File: src/rtl/cnt_arb_ctrl_if.sv
// Bus between the timing clients / counter and the round-robin counter arbiter.
interface cnt_arb_ctrl_if;
  logic [1:0] Req;
  logic [7:0] Len0;
  logic [7:0] Len1;
  logic [7:0] CntQ;
  logic [1:0] Gnt;
  logic [1:0] Done;
  logic       Busy;
  logic       Err;
  logic       CEP;
  logic       CET;
  logic       PE;
  logic [7:0] D;

  modport master (
    output Req, Len0, Len1, CntQ,
    input  Gnt, Done, Busy, Err, CEP, CET, PE, D
  );

  modport slave (
    input  Req, Len0, Len1, CntQ,
    output Gnt, Done, Busy, Err, CEP, CET, PE, D
  );
endinterface

File: src/rtl/cnt_arb_ctrl.sv
// Two-requester round-robin controller for a shared mod-120 loadable counter.
// Optional watchdog on a stuck counter is enabled by defining CNT_ARB_WDOG_EN.
module cnt_arb_ctrl (
  input  logic          i_Clk,
  input  logic          i_MR,
  cnt_arb_ctrl_if.slave io_bus
);

  typedef enum logic [1:0] {IDLE, LOAD, RUN, DONE} state_t;

  state_t     r_state;
  state_t     w_next;
  logic [1:0] r_gnt;
  logic [1:0] r_done;
  logic       r_busy;
  logic       r_pe;
  logic       r_g;
  logic       r_last;
  logic [7:0] r_lat;

  logic       w_anyReq;
  logic       w_winner;
  logic [7:0] w_lenSel;
  logic [7:0] w_lenClamp;
  logic       w_reqG;
  logic       w_hit;
  logic       w_abort;
  logic       w_wdogTrip;
  logic       w_cep;

  assign w_anyReq = |io_bus.Req;
  assign w_reqG   = io_bus.Req[r_g];
  assign w_hit    = (io_bus.CntQ == (r_lat - 8'd1));
  assign w_abort  = ((r_state == LOAD) || (r_state == RUN)) && !w_reqG;

  // On a tie the requester not served last wins.
  always_comb begin
    w_winner = io_bus.Req[1];
    if (io_bus.Req == 2'b11) w_winner = ~r_last;
  end

  assign w_lenSel = w_winner ? io_bus.Len1 : io_bus.Len0;

  always_comb begin
    w_lenClamp = w_lenSel;
    if (w_lenSel == 8'd0) w_lenClamp = 8'd1;
    else if (w_lenSel > 8'd120) w_lenClamp = 8'd120;
  end

`ifdef CNT_ARB_WDOG_EN
  logic [7:0] r_runCnt;
  logic       r_err;

  // Counts RUN cycles; 121 without a hit means the counter is not responding.
  always_ff @(posedge i_Clk) begin
    if (i_MR) begin
      r_runCnt <= 8'd0;
      r_err    <= 1'b0;
    end else begin
      r_runCnt <= (r_state == RUN) ? r_runCnt + 8'd1 : 8'd0;
      if (w_wdogTrip) r_err <= 1'b1;
    end
  end

  assign w_wdogTrip = (r_state == RUN) && !w_hit && (r_runCnt == 8'd120);
  assign io_bus.Err = r_err;
`else
  assign w_wdogTrip = 1'b0;
  assign io_bus.Err = 1'b0;
`endif

  always_ff @(posedge i_Clk) begin
    if (i_MR) r_state <= IDLE;
    else      r_state <= w_next;
  end

  always_comb begin
    w_next = r_state;
    case (r_state)
      IDLE: if (w_anyReq) w_next = LOAD;
      LOAD: w_next = w_abort ? IDLE : RUN;
      RUN: begin
        if (w_abort || w_wdogTrip) w_next = IDLE;
        else if (w_hit)            w_next = DONE;
      end
      DONE: w_next = IDLE;
      default: w_next = IDLE;
    endcase
  end

  // Enables drop in the same cycle the count reaches its target or the request goes away.
  always_comb begin
    w_cep = (r_state == RUN) && !w_hit && w_reqG;
  end

  always_ff @(posedge i_Clk) begin
    if (i_MR) begin
      r_gnt  <= 2'b00;
      r_done <= 2'b00;
      r_busy <= 1'b0;
      r_pe   <= 1'b1;
      r_g    <= 1'b0;
      r_last <= 1'b1;
      r_lat  <= 8'd1;
    end else begin
      r_busy <= (w_next != IDLE);
      r_pe   <= (w_next != LOAD);
      r_done <= (w_next == DONE) ? (r_g ? 2'b10 : 2'b01) : 2'b00;
      if ((r_state == IDLE) && (w_next == LOAD)) begin
        r_g   <= w_winner;
        r_lat <= w_lenClamp;
        r_gnt <= w_winner ? 2'b10 : 2'b01;
      end else if (w_next == IDLE) begin
        r_gnt <= 2'b00;
      end
      if ((r_state != IDLE) && (w_next == IDLE)) r_last <= r_g;
    end
  end

  assign io_bus.Gnt  = r_gnt;
  assign io_bus.Done = r_done;
  assign io_bus.Busy = r_busy;
  assign io_bus.PE   = r_pe;
  assign io_bus.CEP  = w_cep;
  assign io_bus.CET  = w_cep;
  assign io_bus.D    = 8'h00;

endmodule

File: src/flat_wrapper.sv
// flat-port wrapper written by rule: the top's interface ports become plain ports
module cnt_arb_ctrl_flat 
  (i_Clk, i_MR, io_bus_Req, io_bus_Len0, io_bus_Len1, io_bus_CntQ, io_bus_Gnt, io_bus_Done, io_bus_Busy, io_bus_Err, io_bus_CEP, io_bus_CET, io_bus_PE, io_bus_D);
  cnt_arb_ctrl_if io_bus_i ();
  input  logic i_Clk;
  input  logic i_MR;
  input wire logic [$bits(io_bus_i.Req)-1:0] io_bus_Req;
  input wire logic [$bits(io_bus_i.Len0)-1:0] io_bus_Len0;
  input wire logic [$bits(io_bus_i.Len1)-1:0] io_bus_Len1;
  input wire logic [$bits(io_bus_i.CntQ)-1:0] io_bus_CntQ;
  output wire logic [$bits(io_bus_i.Gnt)-1:0] io_bus_Gnt;
  output wire logic [$bits(io_bus_i.Done)-1:0] io_bus_Done;
  output wire logic [$bits(io_bus_i.Busy)-1:0] io_bus_Busy;
  output wire logic [$bits(io_bus_i.Err)-1:0] io_bus_Err;
  output wire logic [$bits(io_bus_i.CEP)-1:0] io_bus_CEP;
  output wire logic [$bits(io_bus_i.CET)-1:0] io_bus_CET;
  output wire logic [$bits(io_bus_i.PE)-1:0] io_bus_PE;
  output wire logic [$bits(io_bus_i.D)-1:0] io_bus_D;
  assign io_bus_i.Req = io_bus_Req;
  assign io_bus_i.Len0 = io_bus_Len0;
  assign io_bus_i.Len1 = io_bus_Len1;
  assign io_bus_i.CntQ = io_bus_CntQ;
  assign io_bus_Gnt = io_bus_i.Gnt;
  assign io_bus_Done = io_bus_i.Done;
  assign io_bus_Busy = io_bus_i.Busy;
  assign io_bus_Err = io_bus_i.Err;
  assign io_bus_CEP = io_bus_i.CEP;
  assign io_bus_CET = io_bus_i.CET;
  assign io_bus_PE = io_bus_i.PE;
  assign io_bus_D = io_bus_i.D;
  cnt_arb_ctrl u_core (.i_Clk(i_Clk), .i_MR(i_MR), .io_bus(io_bus_i));
endmodule
File: config.mk
export PLATFORM = ihp-sg13g2
export DESIGN_NAME = cnt_arb_ctrl_flat
export DESIGN_NICKNAME = d
export VERILOG_FILES = /design/src/rtl/cnt_arb_ctrl_if.sv /design/src/rtl/cnt_arb_ctrl.sv /design/src/flat_wrapper.sv
export SDC_FILE = /design/constraint.sdc
export NUM_CORES = 1
export LEC_CHECK = 0
export BUFFER_PORTS_ARGS = -buffer_cell sg13g2_buf_2
export CAP_MARGIN = 20
export CORE_MARGIN = 20
export CORE_UTILIZATION = 51
export DETAILED_ROUTE_END_ITERATION = 10
export GPL_TIMING_DRIVEN = 0
export PLACE_DENSITY_LB_ADDON = 0.2
export SYNTH_ARGS = -nofsm -noshare
export SYNTH_HDL_FRONTEND = slang
export SYNTH_SLANG_ARGS = --single-unit
File: constraint.sdc
create_clock -name i_Clk -period 1.85 [get_ports i_Clk]
set_clock_uncertainty 0.2 [all_clocks]
set_input_delay 0.4625 -clock i_Clk [delete_from_list [all_inputs] [get_ports i_Clk]]
set_output_delay 0.4625 -clock i_Clk [all_outputs]
set_load 0.02 [all_outputs]
==> results of run 1 <==
-- layer usage --
layer	GRT usage, %	up-vias	wire length [µm]
Metal3	11.0	20	2280
Metal2	15.7	519	2330
Metal1	-	654	-
Metal4	0.136	0	127
Metal5	0	-	0
-- stage by stage --
step,area [µm²],setup slack [ps],total power [W],cells,TNS [ps]
2_1_floorplan,2290,11.7,0.000660,172,0
3_3_place_gp,2610,-100,0.000708,207,-144
3_5_place_dp,2630,-154,0.000718,210,-245
4_1_cts,2820,-114,0.000874,228,-225
5_1_grt,2840,-208,0.000918,229,-415
6_report,2840,-126,0.000877,229,-252
-- timing repair --
action,4_1_cts,5_1_grt
endpoints found under the setup margin,2,2
setup buffers,10,1
gates cloned,0,0
pin swaps,5,3
gates resized for setup,7,1
-- state kept, by name (all words and copies together), names as in the netlist --
signal              cells
u_core.r_last           1
u_core.r_lat            7
u_core.io_bus.PE        1
u_core.io_bus.Busy      1
u_core.io_bus.Gnt       2
u_core.io_bus.Done      2
u_core.r_state          2
u_core.r_g              1
-- kinds of logic after synthesis --
kind of cell	after synthesis	share of synthesized area, %
AND/OR/NAND/NOR	60	28.6
AO/OA/AOI/OAI	31	15.2
buffers and inverters	28	8.49
flip-flops	17	39.4
XOR/XNOR	5	3.43
multiplexers	5	4.29
other	2	0.686
-- cells in the mapped netlist --
master and instances:
a21o_1 2, a21oi_1 12, a221oi_1 6, and2_1 3, and3_1 2, and4_1 2, buf_1 11, buf_2 2
dfrbpq_1 17, inv_1 15, mux2_1 5, nand2_1 12, nand2b_1 8, nand3_1 3, nand3b_1 1, nand4_1 1
nor2_1 6, nor2_2 1, nor2b_1 3, nor3_1 4, nor3_2 2, nor4_1 5, nor4_2 2, o21ai_1 11
or2_1 1, or3_1 2, or4_1 2, tiehi 1, tielo 1, xnor2_1 2, xor2_1 3
-- tightest hold or removal path: stages, from the launching register on --
cell      delay (ps)
dfrbpq_1         180
nand2_1           40
o21ai_1           40
-- layout make-up --
type                    count  area (µm²)  area share (%)
multi-input cells         101        1100            38.8
flip-flops and latches     17         838            29.5
repair buffers             49         472            16.6
tie cells                  26         189            6.63
plain buffers              13        99.8            3.51
inverters                  15        81.6            2.87
clock buffers               5        45.4            1.59
clock inverters             3        16.3           0.574
-- worst max path at each step --
| stage | startpoint | endpoint | slack (ps) | cells past startpoint |
|---|---|---|---|---|
| after global routing | u_core.r_lat[0] | io_bus_CET | -210 | 7 |
| after floorplan | io_bus_CntQ[5] | io_bus_CET | 10 | 6 |
| after CTS | u_core.r_lat[0] | io_bus_CET | -110 | 7 |
| final | io_bus_CntQ[5] | io_bus_CET | -130 | 8 |
| after detailed placement | io_bus_CntQ[5] | io_bus_CET | -150 | 8 |
| after global placement | io_bus_CntQ[5] | io_bus_CET | -100 | 8 |
-- power by group --
part | internal [W] | switching, W | total (W)
Combinational | 0.0000884 | 0.000102 | 0.000191
Clock | 0.0000586 | 0.0000846 | 0.000143
Sequential | 0.000527 | 0.0000160 | 0.000543
Total | 0.000674 | 0.000203 | 0.000877
-- layout by cell type (no fill, tap or decap), drive strengths merged --
cell type,Yosys,routed
a221oi,6,6
buf,13,67
tielo,1,9
a21o,2,2
nor4,7,7
nor3,6,6
tiehi,1,17
nand3,3,3
and4,2,2
xnor2,2,2
inv,15,18
mux2,5,5
nand2,12,12
nor2,7,7
and3,2,2
nand3b,1,1
and2,3,3
o21ai,11,11
nand2b,8,8
xor2,3,3
or3,2,2
nor2b,3,3
a21oi,12,12
or4,2,2
dfrbpq,17,17
or2,1,1
nand4,1,1
==> results_dict.tcl, run 1 <==
set metrics [dict create \
    synth-seq-cells 17 \
    timing.critical_path.fanout_max 3 \
    setup_slack_ps -126 \
    viasPerCell 5.21 \
    io_pins 45 \
    rr_startpoint "u_core.r_lat[2]" \
    drtIter0Drc 77 \
    taps 0 \
    clock-sinks 17 \
    clk_path_buf_depth 2 \
    yosys-top-cells-area "dfrbpq_1 39%, a21oi_1 5.1%, o21ai_1 4.7%" \
    grtUsageTotal_pct 6.53 \
    ys_warn_count 1 \
    firstDrtPassIters 4 \
    tightest_slew_ps 223 \
    start_kind "input port" \
    antenna_found_initial 0 \
    setup_viol 2 \
    ff2ff_setup_slack_ps 400 \
    critical_path_arrival_ps 1310 \
    avgSynthCellArea_um2 14.3 \
    fin_crit_ps 1980 \
    synth_cells 148 \
    period_share_pct 107 \
    hpwl_um 3770 \
    min_to "u_core.io_bus.Gnt[0]" \
    holdPathStages 2 \
    path_delay_family "simple AND/OR/NAND/NOR gates" \
    synthesis.area_mm2 0.00212 \
    area_delta_synth_final_pct 34.5 \
    drc 0 \
    violations "negative setup slack" \
    fin_nets 256 \
    path_clk_slew_ps 50 \
    clk_root_buffer_cell "buf_2" \
    ant_nets 0 \
    num_vias 1193 \
    synthDistinctLibCells 31 \
    gp_congestion 0.575 \
    port-buffer-count 35 \
    yosys.area.top_type "dfrbpq_1" \
    grt_remaining_overflow 0 \
    power_density_mw_per_mm2 308 \
    cap_viol_max_count 0 \
    grt_pass1_vias 1298 \
    holdWs_ps 91.4 \
    n_antenna_cell 0 \
    grt_max_degree 9 \
    final_core_util_pct 73.7 \
    die_x_um 104 \
    cp_common_cell "buf_8" \
    die-area_mm2 0.0109 \
    hp-start "u_core.io_bus.Gnt[0]" \
    status "finished with violations" \
    r2r_cells 8 \
    drt-total-wl_um 4740 \
    hold_violations 0 \
    drive_gt1_share_pct 24.0 \
    clkLatencyLatePin_ps 190 \
    initial_core_util_pct 54.8 \
    num_rows 16 \
    rsz0062_at_grt "yes" \
    slew_headroom_pct 91.1 \
    min_path_type "flop to flop" \
    die_h_um 104 \
    timing.fmax_mhz 506 \
    h-tree-depth 2 \
    critPathMaxStageDelay_ps 200 \
    hold_buffers 0 \
    grt_pass1_wl_um 7780 \
    core_mm2 0.00386 \
    cts_buffers 5 \
    crit_type "input port to output port" \
    cp.required_ps 1190 \
    crit_buf_inv 3 \
    crit_path_top_delay_cell "a221oi_1" \
    yosysTopAreaCellShare_pct 39.4 \
    fanout_violations 0 \
    seq_area_frac_synth_pct 39.4 \
    endpoint_kind "output port" \
    leakagePower_nw 77.9 \
    cts_tree "built" \
    fillers 197 \
    crit_chain "buf_8 -> xnor2_1 -> and2_1 -> a221oi_1 -> nor4_2 -> nor2_2 -> buf_2 -> buf_8" \
    vdd_drop_max_mv 2.49 \
    routedWlPerCell_um 20.7 \
    slew_viol_final 0 \
    r2r_end "u_core.io_bus.Done[1]" \
]
Note: power is estimated with default switching activity, not from simulation.
==> run 2: changes to the inputs <==
--- a/config.mk
+++ b/config.mk
@@ -8,10 +8,10 @@
 export BUFFER_PORTS_ARGS = -buffer_cell sg13g2_buf_2
 export CAP_MARGIN = 20
 export CORE_MARGIN = 20
-export CORE_UTILIZATION = 51
+export CORE_UTILIZATION = 55
 export DETAILED_ROUTE_END_ITERATION = 10
 export GPL_TIMING_DRIVEN = 0
-export PLACE_DENSITY_LB_ADDON = 0.2
+export PLACE_DENSITY_LB_ADDON = 0.08
 export SYNTH_ARGS = -nofsm -noshare
 export SYNTH_HDL_FRONTEND = slang
 export SYNTH_SLANG_ARGS = --single-unit
==> constraint.sdc (replaced) <==
create_clock -name i_Clk -period 2.5 [get_ports i_Clk]
set_clock_uncertainty 0.2 [all_clocks]
set_input_delay 0.625 -clock i_Clk [delete_from_list [all_inputs] [get_ports i_Clk]]
set_output_delay 0.625 -clock i_Clk [all_outputs]
set_load 0.02 [all_outputs]
==> results_dict.tcl, run 2 (synthesis results as in run 1) <==
set metrics [dict create \
    num_vias 1206 \
    holdWs_ps 95.4 \
    clock-sinks 17 \
    antenna_found_initial 0 \
    fillers 151 \
    initial_core_util_pct 60.7 \
    hold_buffers 0 \
    postCtsSetupBuffers 0 \
    cts_buffers 5 \
    grtUsageTotal_pct 6.49 \
    final_common_cell "buf_2" \
    power_density_mw_per_mm2 238 \
    rsz0062_at_grt "no" \
    clk_root_buffer_cell "buf_2" \
    cap_viol_max_count 0 \
    largest_reg_flops 7 \
    port-buffer-count 35 \
    p_sw_share_pct 23.5 \
    intPower_w 0.000489 \
    start_kind "input port" \
    metal2_length_um 2220 \
    slew_viol_final 0 \
    layout_common_cells "42 x buf_2, 18 x inv_1, 17 x dfrbpq_1, 17 x tiehi, 14 x buf_1" \
    core_mm2 0.00348 \
    grt_max_degree 9 \
    drt-total-wl_um 4640 \
    path_delay_family "simple AND/OR/NAND/NOR gates" \
    cts_resized 0 \
    clk_path_buf_depth 2 \
    tns_ps 0 \
    area_delta_synth_final_pct 27.2 \
    setup_slack_ps 185 \
    hpwl_um 3870 \
    timing.fmax_mhz 432 \
    critical_path_arrival_ps 1490 \
    fanout_violations 0 \
    wl_metal3_um 2270 \
    crit_type "input port to output port" \
    setup_viol 0 \
    dp.cells 210 \
    period_share_pct 92.6 \
    cp_common_cell "buf_2" \
    tightest_slew_ps 237 \
    die-area_mm2 0.0104 \
    power_w 0.000639 \
    gp_congestion 0.584 \
    p_switching_w 0.000150 \
    timing.critical_path.fanout_max 3 \
    h-tree-depth 2 \
    grt_remaining_overflow 0 \
    fin_nets 245 \
    die_h_um 102 \
    grt_pass1_wl_um 7480 \
    ant_nets 0 \
    fin_crit_ps 2320 \
    pre_cts_slack_ps 182 \
    io_pins 45 \
    pwr-share-seq_pct 63.0 \
    viasPerCell 5.53 \
    drtIter0Drc 83 \
    hold_violations 0 \
    drive_gt1_share_pct 21.6 \
    firstDrtPassIters 4 \
    routedWlPerCell_um 21.3 \
    critPathMaxStageDelay_ps 200 \
    endpoint_kind "output port" \
    cp.required_ps 1670 \
    final_cells 218 \
    path_clk_slew_ps 60 \
    drc 0 \
    metal4_length_um 157 \
    vdd_drop_max_mv 1.51 \
    cts_tree "built" \
    num_rows 15 \
    p_clk_share_pct 17.3 \
    taps 0 \
    p_comb_share_pct 19.7 \
    grt_pass1_vias 1236 \
    n_antenna_cell 0 \
    regMostFlops "u_core.r_lat" \
    min_path_type "flop to flop" \
    slew_headroom_pct 90.6 \
    crit_buf_inv 3 \
    crit_path_top_delay_cell "a221oi_1" \
    status "completed" \
    leakagePower_nw 65.5 \
    clkLatencyLatePin_ps 190 \
    crit_chain "buf_2 -> xnor2_1 -> and2_1 -> a221oi_1 -> nor4_1 -> nor2_1 -> buf_1 -> buf_2" \
    die_x_um 102 \
]
## run 2: power by group through the flow
| stage | Sequential (W) | Clock (W) | Combinational [W] |
|---|---|---|---|
| after floorplan | 0.000408 | 0 | 0.0000803 |
| after global placement | 0.000407 | 0 | 0.000116 |
| after detailed placement | 0.000409 | 0 | 0.000123 |
| after CTS | 0.000403 | 0.000112 | 0.000124 |
| after global routing | 0.000404 | 0.000122 | 0.000140 |
| final | 0.000403 | 0.000110 | 0.000126 |
## run 2: area by class of cell
cell class / instances / area, µm² / area share [%]
clock inverter: 3 / 16.3 / 0.607
multi-input combinational: 101 / 1090 / 40.5
sequential: 17 / 833 / 31.0
inverter: 15 / 81.6 / 3.03
timing repair buffer: 38 / 339 / 12.6
tie: 26 / 189 / 7.01
buffer: 13 / 98.0 / 3.64
clock buffer: 5 / 45.4 / 1.69
## run 2: final timing paths
path / startpoint / to / slack [ps] / depth (start not counted)
setup / recovery: io_bus_CntQ[5] / io_bus_CET / 180 / 8
hold / removal: u_core.io_bus.Gnt[0] / u_core.io_bus.Gnt[0] / 100 / 2
setup reg to reg: u_core.r_lat[0] / u_core.io_bus.Done[0] / 1050 / 5
hold reg to reg: u_core.io_bus.Gnt[0] / u_core.io_bus.Gnt[0] / 100 / 2
## run 2: through the flow
stage / area (µm²) / utilization (%)
after floorplan: 2290 / -
after global placement: 2610 / 74.8
after detailed placement: 2630 / 75.5
after CTS: 2690 / 77.2
after global routing: 2690 / 77.2
final: 2690 / 77.2
## run 2: worst reg2reg max path, delay by kind of cell (launching register included)
family | cells | stage delay, ps
and+or+nand+nor | 4 | 680
DFF | 1 | 250
muxes | 1 | 190
## run 2: metal layers
metal	vias to the layer above	part of all wire, %	GRT usage, %
Metal5	-	0	0
Metal4	0	3.4	0.324
Metal3	35	49	10.8
Metal2	543	48	15.5
Metal1	628	-	-
==> run 3: changes to the inputs <==
--- a/config.mk
+++ b/config.mk
@@ -7,8 +7,10 @@
 export LEC_CHECK = 0
 export BUFFER_PORTS_ARGS = -buffer_cell sg13g2_buf_2
 export CAP_MARGIN = 20
+export CELL_PAD_IN_SITES_DETAIL_PLACEMENT = 1
+export CELL_PAD_IN_SITES_GLOBAL_PLACEMENT = 1
 export CORE_MARGIN = 20
-export CORE_UTILIZATION = 55
+export CORE_UTILIZATION = 41
 export DETAILED_ROUTE_END_ITERATION = 10
 export GPL_TIMING_DRIVEN = 0
 export PLACE_DENSITY_LB_ADDON = 0.08
==> results_dict.tcl, run 3 (synthesis results as in run 1) <==
set metrics [dict create \
    grtUsageTotal_pct 5.57 \
    drive_gt1_share_pct 21.6 \
    hold_violations 0 \
    tightest_slew_ps 230 \
    cap_viol_max_count 0 \
    gp_congestion 0.562 \
    placed_area_mm2 0.00263 \
    holdWs_ps 96.5 \
    num_vias 1184 \
    slew_viol_final 0 \
    metal2_length_um 2470 \
    die_h_um 112 \
    initial_core_util_pct 43.5 \
    period_share_pct 93.3 \
    cp.required_ps 1670 \
    final_core_util_pct 55.9 \
    port-buffer-count 35 \
    area_delta_synth_final_pct 28.5 \
    slew_headroom_pct 90.8 \
    layout_common_cells "37 x buf_2, 18 x inv_1, 17 x dfrbpq_1, 17 x tiehi, 14 x buf_1" \
    regMostFlops "u_core.r_lat" \
    h-tree-depth 2 \
    critical_path_arrival_ps 1510 \
    cts_buffers 5 \
    clkLatencyLatePin_ps 180 \
    wl_metal3_um 2290 \
    cts_tree "built" \
    grt_max_degree 9 \
    final_common_cell "buf_2" \
    fin_nets 245 \
    fin_crit_ps 2330 \
    viasPerCell 5.43 \
    setup_viol 0 \
    routed.top_layer "Metal4" \
    routedWlPerCell_um 22.4 \
    power_density_mw_per_mm2 248 \
    rsz0062_at_grt "no" \
    hold_buffers 0 \
    clk_root_buffer_cell "buf_4" \
    firstDrtPassIters 4 \
    timing.critical_path.fanout_max 3 \
    tns_ps 0 \
    n_antenna_cell 0 \
    vdd_drop_max_mv 0.979 \
    status "completed" \
    path_clk_slew_ps 40 \
    grt_remaining_overflow 0 \
    grt_pass1_vias 1291 \
    min_path_type "flop to flop" \
    ant_nets 0 \
    postCtsSetupBuffers 0 \
    clock-sinks 17 \
    hpwl_um 4200 \
    start_kind "input port" \
    endpoint_kind "output port" \
    antenna_found_initial 0 \
    die-area_mm2 0.0125 \
    metal4_length_um 130 \
    core_mm2 0.00487 \
    grt_pass1_wl_um 7680 \
    drtIter0Drc 29 \
    die_x_um 112 \
    leakagePower_nw 121 \
    ff2ff_setup_slack_ps 1100 \
    drc 0 \
    num_rows 18 \
    crit_type "input port to output port" \
    largest_reg_flops 7 \
    taps 0 \
    clk_path_buf_depth 2 \
    timing.fmax_mhz 429 \
    cts_resized 0 \
    drt-total-wl_um 4890 \
    fanout_violations 0 \
    fin_area_mm2 0.00272 \
    io_pins 45 \
]
[run 3: cell types whose count changed in the layout (fill, tap and decap cells not counted)]
cell / before / now
buf_2: 42 / 37
buf_4: 0 / 5
[run 3: power by group]
group	total, W	switching [W]	internal [W]
registers	0.000405	0.0000139	0.000391
logic	0.000128	0.0000708	0.0000567
clock network	0.000141	0.0000638	0.0000770
[run 3: cell type report]
cell class,count,area (µm²)
flip-flops and latches,17,833
multi-input cells,101,1090
repair buffers,38,339
clock inverters,3,16.3
inverters,15,81.6
plain buffers,13,98.0
clock buffers,5,72.6
fillers,371,2150
tie cells,26,189
[run 3: worst paths after layout]
check | from | to | depth (start not counted)
worst min register to register | u_core.io_bus.Gnt[0] | u_core.io_bus.Gnt[0] | 2
worst max register to register | u_core.r_lat[0] | u_core.io_bus.Done[1] | 5
worst min-delay path | u_core.io_bus.Gnt[0] | u_core.io_bus.Gnt[0] | 2
worst max-delay path | io_bus_CntQ[5] | io_bus_CET | 8
[run 3: stage by stage]
stage / power [W] / cells / setup WS [ps]
floorplan: 0.000488 / 172 / 269
global placement: 0.000526 / 207 / 221
detailed placement: 0.000534 / 210 / 195
CTS: 0.000677 / 218 / 180
global route: 0.000704 / 218 / 89.5
finish: 0.000673 / 218 / 168
[run 3: per-layer routing]
metal / up-vias / GRT usage (%)
Metal1: 635 / -
Metal2: 528 / 13.7
Metal3: 21 / 9.01
Metal4: 0 / 0.235
Metal5: - / 0
[run 3: worst max-delay path, cell delays in order]
cell and delay, ps:
buf_2 60, xnor2_1 140, and2_1 110, a221oi_1 210, nor4_1 100, nor2_1 80
buf_1 80, buf_2 90
